--- src/rtl/rr_encoder_arbiter.sv ---
// Four-requester round-robin arbiter with one-hot and binary-encoded registered grant.
// A grant is held while its owner keeps requesting, bounded by an optional time-slice.
module rr_encoder_arbiter #(
  parameter int MAX_HOLD = 8,
  parameter int CNT_W    = 4
) (
  input  logic       clk,
  input  logic       rst_n,
  input  logic [3:0] req,
  output logic [3:0] grant,
  output logic [1:0] grant_idx,
  output logic       grant_valid,
  output logic       timeout
);

  typedef enum logic {
    ST_IDLE  = 1'b0,
    ST_GRANT = 1'b1
  } state_t;

  localparam logic [CNT_W-1:0] HOLD_LIM = CNT_W'(MAX_HOLD);

  state_t           r_state;
  logic [1:0]       r_ptr;
  logic [CNT_W-1:0] r_hold_cnt;

  logic       w_own_req;
  logic       w_keep;
  logic [1:0] w_base;
  logic [2:0] w_pick;

  // Returns {found, index} of the first requester at or after base, wrapping mod 4.
  function automatic logic [2:0] f_pick(input logic [3:0] req_v, input logic [1:0] base);
    logic [2:0] res;
    logic [1:0] idx;
    res = 3'b000;
    for (int k = 3; k >= 0; k--) begin
      idx = base + 2'(k);
      if (req_v[idx]) res = {1'b1, idx};
    end
    return res;
  endfunction

  always_comb begin
    w_own_req = req[grant_idx];
    w_keep    = (r_state == ST_GRANT) && w_own_req &&
                ((MAX_HOLD == 0) || (r_hold_cnt < HOLD_LIM));
    // On release or expiry the owner drops to lowest priority for the re-arbitration.
    w_base    = (r_state == ST_GRANT) ? grant_idx + 2'd1 : r_ptr;
    w_pick    = f_pick(req, w_base);
  end

  always_ff @(posedge clk or negedge rst_n) begin
    if (!rst_n) begin
      r_state     <= ST_IDLE;
      r_ptr       <= 2'd0;
      r_hold_cnt  <= '0;
      grant       <= 4'b0000;
      grant_idx   <= 2'b00;
      grant_valid <= 1'b0;
      timeout     <= 1'b0;
    end else begin
      timeout <= 1'b0;
      case (r_state)
        ST_IDLE: begin
          if (w_pick[2]) begin
            grant       <= 4'b0001 << w_pick[1:0];
            grant_idx   <= w_pick[1:0];
            grant_valid <= 1'b1;
            r_hold_cnt  <= CNT_W'(1);
            r_state     <= ST_GRANT;
          end
        end
        ST_GRANT: begin
          if (w_keep) begin
            if (r_hold_cnt != '1) r_hold_cnt <= r_hold_cnt + CNT_W'(1);
          end else begin
            timeout <= w_own_req;
            r_ptr   <= grant_idx + 2'd1;
            if (w_pick[2]) begin
              grant      <= 4'b0001 << w_pick[1:0];
              grant_idx  <= w_pick[1:0];
              r_hold_cnt <= CNT_W'(1);
            end else begin
              grant       <= 4'b0000;
              grant_idx   <= 2'b00;
              grant_valid <= 1'b0;
              r_hold_cnt  <= '0;
              r_state     <= ST_IDLE;
            end
          end
        end
        default: r_state <= ST_IDLE;
      endcase
    end
  end

endmodule
--- config.mk ---
export PLATFORM = ihp-sg13g2
export DESIGN_NAME = rr_encoder_arbiter
export DESIGN_NICKNAME = d
export VERILOG_FILES = /design/src/rtl/rr_encoder_arbiter.sv
export SDC_FILE = /design/constraint.sdc
export NUM_CORES = 1
export LEC_CHECK = 0
export BUFFER_PORTS_ARGS = -buffer_cell sg13g2_buf_2
export CORE_AREA = 22 22 85 88
export CTS_BUF_LIST = sg13g2_buf_4 sg13g2_buf_8
export CTS_CLUSTER_DIAMETER = 120
export DETAILED_ROUTE_END_ITERATION = 12
export DIE_AREA = 0 0 107 110
export PLACE_DENSITY_LB_ADDON = 0.1
export SLEW_MARGIN = 15
export SYNTH_ARGS = -nofsm -noshare
export SYNTH_HDL_FRONTEND = slang
export SYNTH_SLANG_ARGS = --single-unit
--- constraint.sdc ---
create_clock -name clk -period 2.2 [get_ports clk]
set_input_delay 0.11 -clock clk [delete_from_list [all_inputs] [get_ports clk]]
set_output_delay 0.11 -clock clk [all_outputs]
set_load 0.02 [all_outputs]
--- ihp-sg13g2_excerpts/config.mk ---
# Excerpt of ihp-sg13g2/config.mk
# A value set with ?= is a default, which the design's own settings replace.
export DONT_USE_CELLS += \
sg13g2_lgcp_1 \
sg13g2_sighold \
sg13g2_slgcp_1 \
sg13g2_dfrbp_2
export MIN_ROUTING_LAYER    ?= Metal2
export MAX_ROUTING_LAYER    ?= Metal5
--- ihp-sg13g2_excerpts/tech.lef ---
# Excerpt of ihp-sg13g2/lef/sg13g2_tech.lef
LAYER Metal1
  TYPE ROUTING ;
  DIRECTION HORIZONTAL ;
  PITCH 0.42 ;
  WIDTH 0.16 ;
END Metal1
LAYER Metal2
  TYPE ROUTING ;
  DIRECTION VERTICAL ;
  PITCH 0.48 ;
  WIDTH 0.20 ;
END Metal2
LAYER Metal3
  TYPE ROUTING ;
  DIRECTION HORIZONTAL ;
  PITCH 0.42 ;
  WIDTH 0.20 ;
END Metal3
LAYER Metal4
  TYPE ROUTING ;
  DIRECTION VERTICAL ;
  PITCH 0.48 ;
  WIDTH 0.20 ;
END Metal4
LAYER Metal5
  TYPE ROUTING ;
  DIRECTION HORIZONTAL ;
  PITCH 0.42 ;
  WIDTH 0.20 ;
END Metal5
# Excerpt of ihp-sg13g2/lef/sg13g2_stdcell.lef
SITE CoreSite
  CLASS CORE ;
  SIZE 0.48 BY 3.78 ;
END CoreSite
--- ihp-sg13g2_excerpts/setRC.tcl ---
# Excerpt of ihp-sg13g2/setRC.tcl
# Resistance in kohm and capacitance in pF, per um of wire. Final timing uses extracted values instead.
set_layer_rc -layer Metal2 -resistance 2.53519E-03 -capacitance 1.69121E-04
set_layer_rc -layer Metal3 -resistance 1.54329E-03 -capacitance 1.82832E-04
set_layer_rc -layer Metal4 -resistance 6.31424E-04 -capacitance 1.66454E-04
set_layer_rc -layer Metal5 -resistance 6.84051E-04 -capacitance 8.57431E-05
set_wire_rc -signal -resistance 2.07259E-03 -capacitance 1.73072E-04
set_wire_rc -clock -resistance 2.48603E-03 -capacitance 1.44812E-04
--- ihp-sg13g2_excerpts/cells.lib ---
/* Parts of the Liberty data used for synthesis and timing (excerpt, values as in the source). It
   holds, for a selection of cell families, the type with the most total area after synthesis of run
   1. Some cells of the worst setup path after layout of run 1 are included. Some of that path's
   arcs have their delay table, with only the index points near the path's slews and loads. Where
   several tables fit an arc's edges, the slowest sets its delay; tables that set no delay on this
   path are left out. Everything else is left out. */
/* ihp-sg13g2/lib/sg13g2_stdcell_typ_1p20V_25C.lib */
library (sg13g2_stdcell_typ_1p20V_25C) {
  delay_model : table_lookup;
  capacitive_load_unit (1,pf);
  leakage_power_unit : "1pW";
  time_unit : "1ns";
  voltage_unit : "1V";
  nom_temperature : 25;
  nom_voltage : 1.2;
  operating_conditions (sg13g2_stdcell_typ_1p20V_25C) {
    process : 1;
    temperature : 25;
    voltage : 1.2;
  }
  lu_table_template (TIMING_DELAY_7x7ds1) {
    variable_1 : input_net_transition;
    variable_2 : total_output_net_capacitance;
  }
  cell (sg13g2_a21o_1) {
    area : 12.7008;
    pin (X) {
      direction : "output";
      function : "((A1*A2)+B1)";
      max_capacitance : 0.3;
      timing () {
        related_pin : "B1";
        timing_sense : positive_unate;
        timing_type : combinational;
        when : "(A1 * !A2)";
        cell_rise (TIMING_DELAY_7x7ds1) {
          index_1 ("0.0186, 0.0966");
          index_2 ("0.001, 0.0234, 0.039");
          values ( \
            "0.0528939, 0.119182, 0.162454", \
            "0.0869486, 0.154797, 0.198204" \
          );
        }
      }
    }
    pin (A1) {
      direction : "input";
      capacitance : 0.00271758;
      rise_capacitance : 0.00270998;
      fall_capacitance : 0.00272519;
    }
    pin (A2) {
      direction : "input";
      capacitance : 0.00280734;
      rise_capacitance : 0.00285139;
      fall_capacitance : 0.00276328;
    }
    pin (B1) {
      direction : "input";
      capacitance : 0.00263163;
      rise_capacitance : 0.00269596;
      fall_capacitance : 0.00256731;
    }
  }
  cell (sg13g2_buf_8) {
    area : 23.5872;
    cell_leakage_power : 692.69;
    pin (X) {
      direction : "output";
      function : "A";
      max_capacitance : 2.4;
    }
    pin (A) {
      direction : "input";
      capacitance : 0.00856578;
      rise_capacitance : 0.00870885;
      fall_capacitance : 0.00842272;
    }
  }
  cell (sg13g2_dfrbpq_1) {
    area : 48.9888;
    cell_leakage_power : 510.516;
    pin (Q) {
      direction : "output";
      function : "IQ";
      max_capacitance : 0.3;
      timing () {
        related_pin : "CLK";
        timing_sense : non_unate;
        timing_type : rising_edge;
        cell_rise (TIMING_DELAY_7x7ds1) {
          index_1 ("0.0186, 0.0966, 0.174");
          index_2 ("0.0234, 0.039, 0.0648");
          values ( \
            "0.221556, 0.264872, 0.336742", \
            "0.259702, 0.303134, 0.374646", \
            "0.28525, 0.328671, 0.400172" \
          );
        }
      }
    }
    pin (CLK) {
      direction : "input";
      capacitance : 0.00276968;
      rise_capacitance : 0.00296935;
      fall_capacitance : 0.00253673;
    }
    pin (D) {
      direction : "input";
      capacitance : 0.00141962;
      rise_capacitance : 0.00140953;
      fall_capacitance : 0.00142972;
    }
    pin (RESET_B) {
      direction : "input";
      capacitance : 0.00508666;
      rise_capacitance : 0.00509659;
      fall_capacitance : 0.00507838;
    }
    ff (IQ,IQN) {
      clear : "RESET_B'";
      clocked_on : "CLK";
      next_state : "D";
    }
  }
  cell (sg13g2_nand2_1) {
    area : 7.2576;
    cell_leakage_power : 81.2456;
    pin (Y) {
      direction : "output";
      function : "!(A*B)";
      max_capacitance : 0.3;
      timing () {
        related_pin : "B";
        timing_sense : negative_unate;
        timing_type : combinational;
        cell_rise (TIMING_DELAY_7x7ds1) {
          index_1 ("0.0186, 0.0966");
          index_2 ("0.001, 0.0234");
          values ( \
            "0.0264791, 0.090237", \
            "0.0522366, 0.133473" \
          );
        }
      }
    }
    pin (A) {
      direction : "input";
      capacitance : 0.00288593;
      rise_capacitance : 0.00292764;
      fall_capacitance : 0.00284422;
    }
    pin (B) {
      direction : "input";
      capacitance : 0.00297812;
      rise_capacitance : 0.00309603;
      fall_capacitance : 0.0028602;
    }
  }
  cell (sg13g2_nor3_1) {
    area : 9.072;
    pin (Y) {
      direction : "output";
      function : "!(A+B+C)";
      max_capacitance : 0.3;
      timing () {
        related_pin : "B";
        timing_sense : negative_unate;
        timing_type : combinational;
        cell_rise (TIMING_DELAY_7x7ds1) {
          index_1 ("0.0186, 0.0966, 0.174");
          index_2 ("0.001, 0.0234");
          values ( \
            "0.0713288, 0.270165", \
            "0.0964829, 0.298894", \
            "0.112423, 0.325133" \
          );
        }
      }
    }
    pin (A) {
      direction : "input";
      capacitance : 0.00301098;
      rise_capacitance : 0.00297013;
      fall_capacitance : 0.00305182;
    }
    pin (B) {
      direction : "input";
      capacitance : 0.00302226;
      rise_capacitance : 0.00301265;
      fall_capacitance : 0.00303188;
    }
    pin (C) {
      direction : "input";
      capacitance : 0.00289876;
      rise_capacitance : 0.00297618;
      fall_capacitance : 0.00282134;
    }
  }
  cell (sg13g2_o21ai_1) {
    area : 9.072;
    cell_leakage_power : 126.64;
    pin (Y) {
      direction : "output";
      function : "!((A1+A2)*B1)";
      max_capacitance : 0.3;
    }
    pin (A1) {
      direction : "input";
      capacitance : 0.00337155;
      rise_capacitance : 0.00346418;
      fall_capacitance : 0.00327892;
    }
    pin (A2) {
      direction : "input";
      capacitance : 0.0033406;
      rise_capacitance : 0.00352754;
      fall_capacitance : 0.00315366;
    }
    pin (B1) {
      direction : "input";
      capacitance : 0.00320963;
      rise_capacitance : 0.00329962;
      fall_capacitance : 0.00311964;
    }
  }
  cell (sg13g2_or2_2) {
    area : 10.8864;
    pin (X) {
      direction : "output";
      function : "(A+B)";
      max_capacitance : 0.6;
      timing () {
        related_pin : "B";
        timing_sense : positive_unate;
        timing_type : combinational;
        cell_fall (TIMING_DELAY_7x7ds1) {
          index_1 ("0.0186, 0.0966, 0.174");
          index_2 ("0.001, 0.0468");
          values ( \
            "0.114227, 0.192783", \
            "0.148559, 0.22736", \
            "0.176515, 0.256731" \
          );
        }
      }
    }
    pin (A) {
      direction : "input";
      capacitance : 0.00245609;
      rise_capacitance : 0.00244437;
      fall_capacitance : 0.00246782;
    }
    pin (B) {
      direction : "input";
      capacitance : 0.00228363;
      rise_capacitance : 0.00233603;
      fall_capacitance : 0.00223122;
    }
  }
}
# The excerpt's cells in the synthesized netlist of run 1
# synth_cell_usage
cell_type	n	total_area_um2
dfrbpq_1	15	734.8
nand2_1	14	101.6
o21ai_1	10	90.7
buf_8	3	70.8
nor3_1	3	27.2
or2_2	2	21.8
a21o_1	1	12.7
other types (20)	44	475.3
total	92	1534.9

# Worst setup path after layout of run 1, arc by arc
# Extracted parasitics: loads include the wires, and delays are computed at the effective capacitance, not at the whole load.
# layout_launch
path_type	register to register
launch_clk_at_ns	0.1817
# layout_path_arcs
cell_type	arc	edge_in_out	input_wire_delay_ns	input_transition_ns	output_load_pF	cell_delay_ns	t_out_ns
dfrbpq_1	CLK to Q	rise to rise	0.0000	0.0350	0.0432	0.2844	0.4661
mux4_1	S0 to X	rise to fall	0.0003	0.1798	0.0086	0.2883	0.7547
nand2_1	B to Y	fall to rise	0.0001	0.0553	0.0099	0.0672	0.8220
nor2_2	B to Y	rise to fall	0.0001	0.0650	0.0196	0.0641	0.8861
or2_2	B to X	fall to fall	0.0001	0.0540	0.0184	0.1596	1.0459
buf_1	A to X	fall to fall	0.0001	0.0544	0.0253	0.1277	1.1737
nor3_1	B to Y	fall to rise	0.0002	0.0845	0.0034	0.1139	1.2878
a21o_1	B1 to X	rise to rise	0.0000	0.0946	0.0036	0.0940	1.3818
# layout_capture
arrival_ns	1.3818
required_ns	2.2676
setup_slack_ns	0.8857

==> run metrics, run 1 <==
register area share after synthesis 0.4787; n_taps 0; share of layout cells above drive strength 1 0.2182; Clock Pin Slew Worst Setup and Hold Paths 0.04 ns; Post-DP Area 1597 µm²; Post-Syn Area per Cell 16.68 µm²; gr usage total 0.03486; Tcrit/Tclk final 0.5974; Yosys Warn Count 1; GR Util Metal3 0.05764; hold_buf cts 0; grt Metal2 use 0.08456; slowest stage delay, CP 0.29 ns; initial antenna violation count 0; GRT busiest layer Metal2; Power Density 616.9 nW/µm²; site row count 17; Post-Place Cells 104; worst IR drop on VDD 4368 µV; Clock Skews 0.002389 ns; CP cell instances mux4_1 > nand2_1 > nor2_2 > or2_2 > buf_1 > nor3_1 > a21o_1; post-synthesis compound-gate area fraction 0.1182; maxcap violations 0; Worst Setup End Kind flop; total chip power 1033 µW; mux contribution to synthesized area 0.07329; CTS Sinks 15; post-route cell area 1675 µm²; Cell Area, Synth 1535 µm²; worst reg-to-reg path cell count 7; Setup TNS Final 0 ns; post-CTS setup buffers 0; Final ANT Viol Nets 0; vias 672; min-delay worst type input port to asynchronous set/reset pin; die height 110 µm; Setup crit start kind flop; first-pass GRT wire length 4.197 mm; syn nets 98; Initial DRC Count 37; Peak Freq 760.9 MHz; Worst-Margin Slew 0.2213 ns; TritonRoute pass-1 iters 4; # IOs 14; Mapped Cells 92; largest net degree at the start of global routing 9; post-synthesis cell type count 27; RSZ-0062 raised after global routing false; Critical Path Slowest Stage Cell mux4_1; Core Footprint 4041 µm²; Die Wd 107 µm; Slew headroom 0.9117; DRT Wirelength 2.593 mm; Seq cells post-synth 15; vias in the first global route 691; IO Port Bufs 13; nets 117; grt total ovfl 0; post-DR wirelength/cell 23.57 µm; H-tree levels 2; Area Growth Syn to Fin 9.102%; CP Max Fanout 8; initial core utilization 0.3799; Root Driver buf_4; setup slack at placement 0.8919 ns; final setup fails 0; later-pin clock latency in the skew report 0.18 ns; final hold viol count 0; Simple-Gate Fraction of Synth Area 0.2317; maximum root-to-sink buffer count 2; gp weighted congestion 0.4663; Critical Path AT 1.38 ns; fin cells 110; CTS resizes 0; WP data required 2.27 ns; outcome finished, final reports clean; Residual DRC 0; leak pwr 0.1549 µW; xor/xnor share of the synthesized area 0.01891; CTS Buf Count 5; Period minus WS final 1.314 ns; Slew Limit Fails 0; CTS tree done; max-fanout violation count 0; Die ar. 11770 µm²; hpwl dp 2.017 mm; Metal4 usage 0; largest family of logic cells by synthesized area simple AND/OR/NAND/NOR gates; worst setup margin 0.8857 ns; vias per cell 6.109; Setup CP Type flop to flop; Antenna Cells 0
## state kept, by name, summed over array words and instances, names as in the netlist
| signal | flops |
|---|---|
| grant | 4 |
| r_hold_cnt | 4 |
| grant_idx | 2 |
| r_ptr | 2 |
| grant_valid | 1 |
| r_state | 1 |
| timeout | 1 |
## routing by layer
metal   vias up  wire [µm]
Metal5        -          0
Metal3       10       1169
Metal4        0         41
Metal1      364          -
Metal2      298       1383
## per-stage QoR
step,utilization,hold WS (ns)
floorplan,-,0.2070
global placement,0.3952,0.2854
detailed placement,0.3952,0.2758
CTS,0.4145,0.1726
global route,0.4145,0.1727
finish,0.4145,0.1778
## report_power, final
group	switching (µW)	internal (µW)
Sequential	63.9	496
Combinational	158	167
Clock	64.2	84.4
Total	286	747
## cell usage in the layout, fill, tap and decap left out, types with 4 or more instances in the layout
cell      count
nand2b_1      4
o21ai_1      10
inv_1         9
nand3_1       4
dfrbpq_1     15
buf_2        13
nand2_1      14
buf_4         5
## path summary, 6_finish.rpt
check                      slack [ns]          from            to
min in group clk                 0.25        req[3]  grant_idx[1]
max reg2reg                      0.89  grant_idx[0]      grant[3]
min reg2reg                      0.28      grant[0]      grant[0]
min                              0.18         rst_n      grant[3]
max                              0.89  grant_idx[0]      grant[3]
max in group asynchronous        1.73         rst_n       timeout
## synth_stat cells
cell      number  area share
o21ai_1       10       0.059
buf_1          1      0.0047
a221oi_1       2       0.019
and3_1         1      0.0083
a22oi_1        2       0.014
nor2_2         2       0.014
dfrbpq_1      15        0.48
nor2_1         3       0.014
mux2_2         1       0.013
mux2_1         3       0.035
buf_8          3       0.046
xnor2_1        1      0.0095
inv_1          8       0.028
or3_2          1      0.0095
or2_1          2       0.012
nand2_1       14       0.066
nand4_1        1      0.0071
a21o_1         1      0.0083
xor2_1         1      0.0095
nor3_1         3       0.018
nand3_1        4       0.024
mux4_1         1       0.025
a21oi_1        3       0.018
nor2b_1        2       0.012
or4_1          1      0.0095
nand2b_1       4       0.024
or2_2          2       0.014
## critical path, delay by kind of cell, from the launching register on
family                 cells  cell delay [ns]
and+or+nand+nor            4             0.40
muxes                      1             0.29
DFF                        1             0.28
buffers and inverters      1             0.13
AOI/OAI and AO/OA          1             0.09
## logic make-up after synthesis
family,Yosys count
AND/OR/NAND/NOR,40
AO/OA/AOI/OAI,18
flip-flops,15
buffers and inverters,12
multiplexers,5
XOR/XNOR,2
## layout make-up
cell class              instances  area (µm²)
clock buffers                   5       72.58
flip-flops and latches         15       734.8
repair buffers                 16       139.7
fillers                       253        2366
multi-input cells              65       678.6
clock inverters                 1       5.443
inverters                       8       43.55
Note: power is estimated with default switching activity, not from simulation.
==> run 2: changes to the inputs <==
==> constraint.sdc (replaced) <==
create_clock -name clk -period 1.3 [get_ports clk]
set_input_delay 0.065 -clock clk [delete_from_list [all_inputs] [get_ports clk]]
set_output_delay 0.065 -clock clk [all_outputs]
set_load 0.02 [all_outputs]
==> run metrics, run 2 (synthesis results as in run 1) <==
Metal4 usage 0; RSZ-0062 raised after global routing false; Peak Freq 849.1 MHz; sequential power share 0.531; worst hold margin 0.06816 ns; Setup crit start kind flop; outcome finished, final reports clean; Slew headroom 0.9230; Root Driver buf_4; Sw Ratio 0.2760; Setup CP Type flop to flop; reg2reg setup slack 0.12 ns; Clock Skews 0.002713 ns; grt total ovfl 0; CTS Sinks 15; gp weighted congestion 0.4581; Critical Path AT 1.24 ns; site row count 17; Worst Setup End Kind flop; die height 110 µm; Core Footprint 4041 µm²; Die Wd 107 µm; CTS tree done; hpwl dp 2.164 mm; Antenna Cells 0; RR Startpoint grant_idx[1]; vias 684; max-fanout violation count 0; first-pass GRT wire length 4.593 mm; Setup TNS Final 0 ns; leak pwr 0.1516 µW; Slew Limit Fails 0; worst setup margin 0.1223 ns; later-pin clock latency in the skew report 0.18 ns; most frequent cells in the layout dfrbpq_1 (15), nand2_1 (14), buf_2 (14); H-tree levels 2; final hold viol count 0; maximum root-to-sink buffer count 2; number of fill cells 259; Initial DRC Count 43; initial core utilization 0.3799; post-CTS setup buffers 0; TritonRoute pass-1 iters 2; hold_buf cts 0; Comb power frac 0.329; Critical R2R Capture grant[3]; worst reg-to-reg path cell count 6; GRT busiest layer Metal2; n_taps 0; share of layout cells above drive strength 1 0.2174; vias per cell 5.948; most common cell after layout, fill and taps aside dfrbpq_1; worst IR drop on VDD 5552 µV; Area Growth Syn to Fin 11.58%; WP data required 1.36 ns; nets 122; CTS Buf Count 5; largest net degree at the start of global routing 9; Die ar. 11770 µm²; Power Density 1030 nW/µm²; clock share of power 0.140; Pint 1277 µW; Residual DRC 0; CP Max Fanout 6; GR Util Metal3 0.06178; Final ANT Viol Nets 0; min-delay worst type input port to asynchronous set/reset pin; gr usage total 0.03702; IO Port Bufs 13; maxcap violations 0; Worst-Margin Slew 0.1931 ns; Period minus WS final 1.178 ns; setup slack at placement 0.1315 ns; P_sw 486.9 µW; final setup fails 0; biggest regs grant x4, r_hold_cnt x4; # IOs 14; Tcrit/Tclk final 0.9059; Critical Path Sink grant[3]; initial antenna violation count 0; CTS resizes 0; grt Metal2 use 0.08905; post-DR wirelength/cell 23.48 µm; crit path from grant_idx[1]; Clock Pin Slew Worst Setup and Hold Paths 0.04 ns; DRT Wirelength 2.700 mm; vias in the first global route 745
==> run 2: cell types whose count changed in the layout (fill, tap and decap cells not counted) <==
cell / delta
buf_1: +4
buf_2: +1
==> run 2: how the worst min path moves through the flow <==
stage           from           end  slack, ns  depth (start not counted)
2_1_floorplan  rst_n      grant[0]       0.16                          0
3_3_place_gp   rst_n  grant_idx[0]       0.25                          1
3_5_place_dp   rst_n  grant_idx[0]       0.25                          1
4_1_cts        rst_n  grant_idx[1]       0.06                          1
5_1_grt        rst_n  grant_idx[1]       0.06                          1
6_report       rst_n  grant_idx[1]       0.07                          1
==> run 2: power by group through the flow <==
stage / clock network, µW / logic, µW / registers [µW]
6_report: 247 / 581 / 936
5_1_grt: 276 / 653 / 955
4_1_cts: 255 / 593 / 938
3_5_place_dp: 0 / 591 / 944
3_3_place_gp: 0 / 588 / 942
2_1_floorplan: 0 / 446 / 959
==> run 2: stage by stage <==
stage / util / cells / power, µW / instance area (µm²)
global route: 0.4239 / 115 / 1883 / 1713
detailed placement: 0.4046 / 109 / 1535 / 1635
CTS: 0.4239 / 115 / 1786 / 1713
global placement: 0.4046 / 109 / 1530 / 1635
floorplan: - / 92 / 1404 / 1535
finish: 0.4239 / 115 / 1764 / 1713
==> run 2: worst max-delay path, cell delays in order (launching register included) <==
cell	delay [ns]
dfrbpq_1	0.24
xor2_1	0.13
or2_2	0.16
mux2_1	0.13
nand3_1	0.17
nor3_1	0.14
a21o_1	0.09
==> run 2: area by class of cell <==
| cell class | instances | area (µm²) | area share |
|---|---|---|---|
| Sequential cell | 15 | 734.8 | 0.4290 |
| Multi-Input combinational cell | 65 | 678.6 | 0.3962 |
| Timing Repair Buffer | 21 | 177.8 | 0.1038 |
| Clock buffer | 5 | 72.58 | 0.04237 |
| Inverter | 8 | 43.55 | 0.02542 |
| Clock inverter | 1 | 5.443 | 0.003178 |
==> run 2: routing by layer <==
metal | up-vias | wire, µm
Metal5 | - | 0
Metal4 | 0 | 4
Metal3 | 2 | 1243
Metal2 | 311 | 1452
Metal1 | 371 | -
==> run 3: changes to the inputs <==
--- a/config.mk
+++ b/config.mk
@@ -6,6 +6,7 @@
 export NUM_CORES = 1
 export LEC_CHECK = 0
 export BUFFER_PORTS_ARGS = -buffer_cell sg13g2_buf_2
+export CAP_MARGIN = 20
 export CORE_AREA = 22 22 85 88
 export CTS_BUF_LIST = sg13g2_buf_4 sg13g2_buf_8
 export CTS_CLUSTER_DIAMETER = 120
==> constraint.sdc (replaced) <==
create_clock -name clk -period 1.4 [get_ports clk]
set_input_delay 0.07 -clock clk [delete_from_list [all_inputs] [get_ports clk]]
set_output_delay 0.07 -clock clk [all_outputs]
set_load 0.02 [all_outputs]
==> run metrics, run 3 (synthesis results as in run 1) <==
IO Port Bufs 13; largest net degree at the start of global routing 9; WP data required 1.45 ns; CTS Sinks 15; Setup CP Type flop to flop; worst IR drop on VDD 4867 µV; Critical Path AT 1.32 ns; RR Startpoint grant_idx[0]; vias 671; final core occ 0.4163; share of layout cells above drive strength 1 0.2162; Antenna Cells 0; CTS Buf Count 5; Setup TNS Final 0 ns; Residual DRC 0; gr usage total 0.03558; hpwl dp 2.080 mm; first-pass GRT wire length 4.255 mm; Worst Setup End Kind flop; crit path from grant_idx[0]; worst setup margin 0.1318 ns; site row count 17; Critical Path Sink grant[2]; Die Wd 107 µm; later-pin clock latency in the skew report 0.18 ns; final setup fails 0; initial antenna violation count 0; DRT Wirelength 2.694 mm; Area Growth Syn to Fin 9.575%; n_taps 0; post-DR wirelength/cell 24.27 µm; H-tree levels 2; Power Density 970.2 nW/µm²; vias per cell 6.045; maximum root-to-sink buffer count 2; vias in the first global route 705; CTS resizes 0; Period minus WS final 1.268 ns; worst reg-to-reg path cell count 7; hold_buf cts 0; Slew Limit Fails 0; max-fanout violation count 0; Clock Pin Slew Worst Setup and Hold Paths 0.04 ns; min-delay worst type input port to asynchronous set/reset pin; final hold viol count 0; Peak Freq 788.5 MHz; nets 118; RSZ-0062 raised after global routing false; Core Footprint 4041 µm²; Slew headroom 0.9093; CTS tree done; biggest regs grant x4, r_hold_cnt x4; Tcrit/Tclk final 0.9058; maxcap violations 0; CP Max Fanout 8; initial core utilization 0.3799; gp weighted congestion 0.4665; grt total ovfl 0; TritonRoute pass-1 iters 4; # IOs 14; Initial DRC Count 55; most common cell after layout, fill and taps aside dfrbpq_1; Critical R2R Capture grant[2]; Setup crit start kind flop; setup slack at placement 0.1528 ns; Root Driver buf_4; Worst-Margin Slew 0.2275 ns; Final ANT Viol Nets 0; reg2reg setup slack 0.13 ns; Die ar. 11770 µm²; Clock Skews 0.003318 ns; die height 110 µm; post-CTS setup buffers 0; leak pwr 0.1554 µW; most frequent cells in the layout dfrbpq_1 (15), nand2_1 (14), buf_2 (13); outcome finished, final reports clean
==> run 3: per-stage QoR <==
step / total power, µW / cell area, µm² / hold WS (ns) / cells
2_1_floorplan: 1304 / 1535 / 0.1670 / 92
3_3_place_gp: 1408 / 1604 / 0.2734 / 105
3_5_place_dp: 1408 / 1604 / 0.2810 / 105
4_1_cts: 1651 / 1682 / 0.1329 / 111
5_1_grt: 1731 / 1682 / 0.1303 / 111
6_report: 1632 / 1682 / 0.1348 / 111
==> run 3: cell type report <==
| cell class | count | area [µm²] |
|---|---|---|
| Sequential cell | 15 | 734.8 |
| Clock buffer | 5 | 72.58 |
| Multi-Input combinational cell | 65 | 678.6 |
| Clock inverter | 1 | 5.443 |
| Fill cell | 249 | 2359 |
| Inverter | 8 | 43.55 |
| Timing Repair Buffer | 17 | 147.0 |
==> run 3: power by group <==
group | internal (µW) | switching (µW)
sequential | 779 | 93.3
combinational | 267 | 257
clock | 133 | 103
==> run 3: how the worst min path moves through the flow <==
stage | start | endpoint | slack (ns)
2_1_floorplan | rst_n | grant[0] | 0.17
3_3_place_gp | grant[1] | grant[1] | 0.27
3_5_place_dp | grant[1] | grant[1] | 0.28
4_1_cts | rst_n | grant_idx[0] | 0.13
5_1_grt | rst_n | grant_idx[0] | 0.13
6_report | rst_n | grant_idx[0] | 0.13
==> run 3: critical path, stage by stage, from the launching register on <==
cell	delay [ns]
dfrbpq_1	0.29
mux4_1	0.22
nand2_1	0.09
nor2_2	0.13
or2_2	0.14
buf_1	0.15
nand2_1	0.08
o21ai_1	0.04
==> run 3: layer usage <==
metal,wire [µm],vias to the layer above,track usage
Metal5,0,-,0
Metal1,-,363,-
Metal3,1213,7,0.05764
Metal4,18,0,0
Metal2,1461,301,0.08783
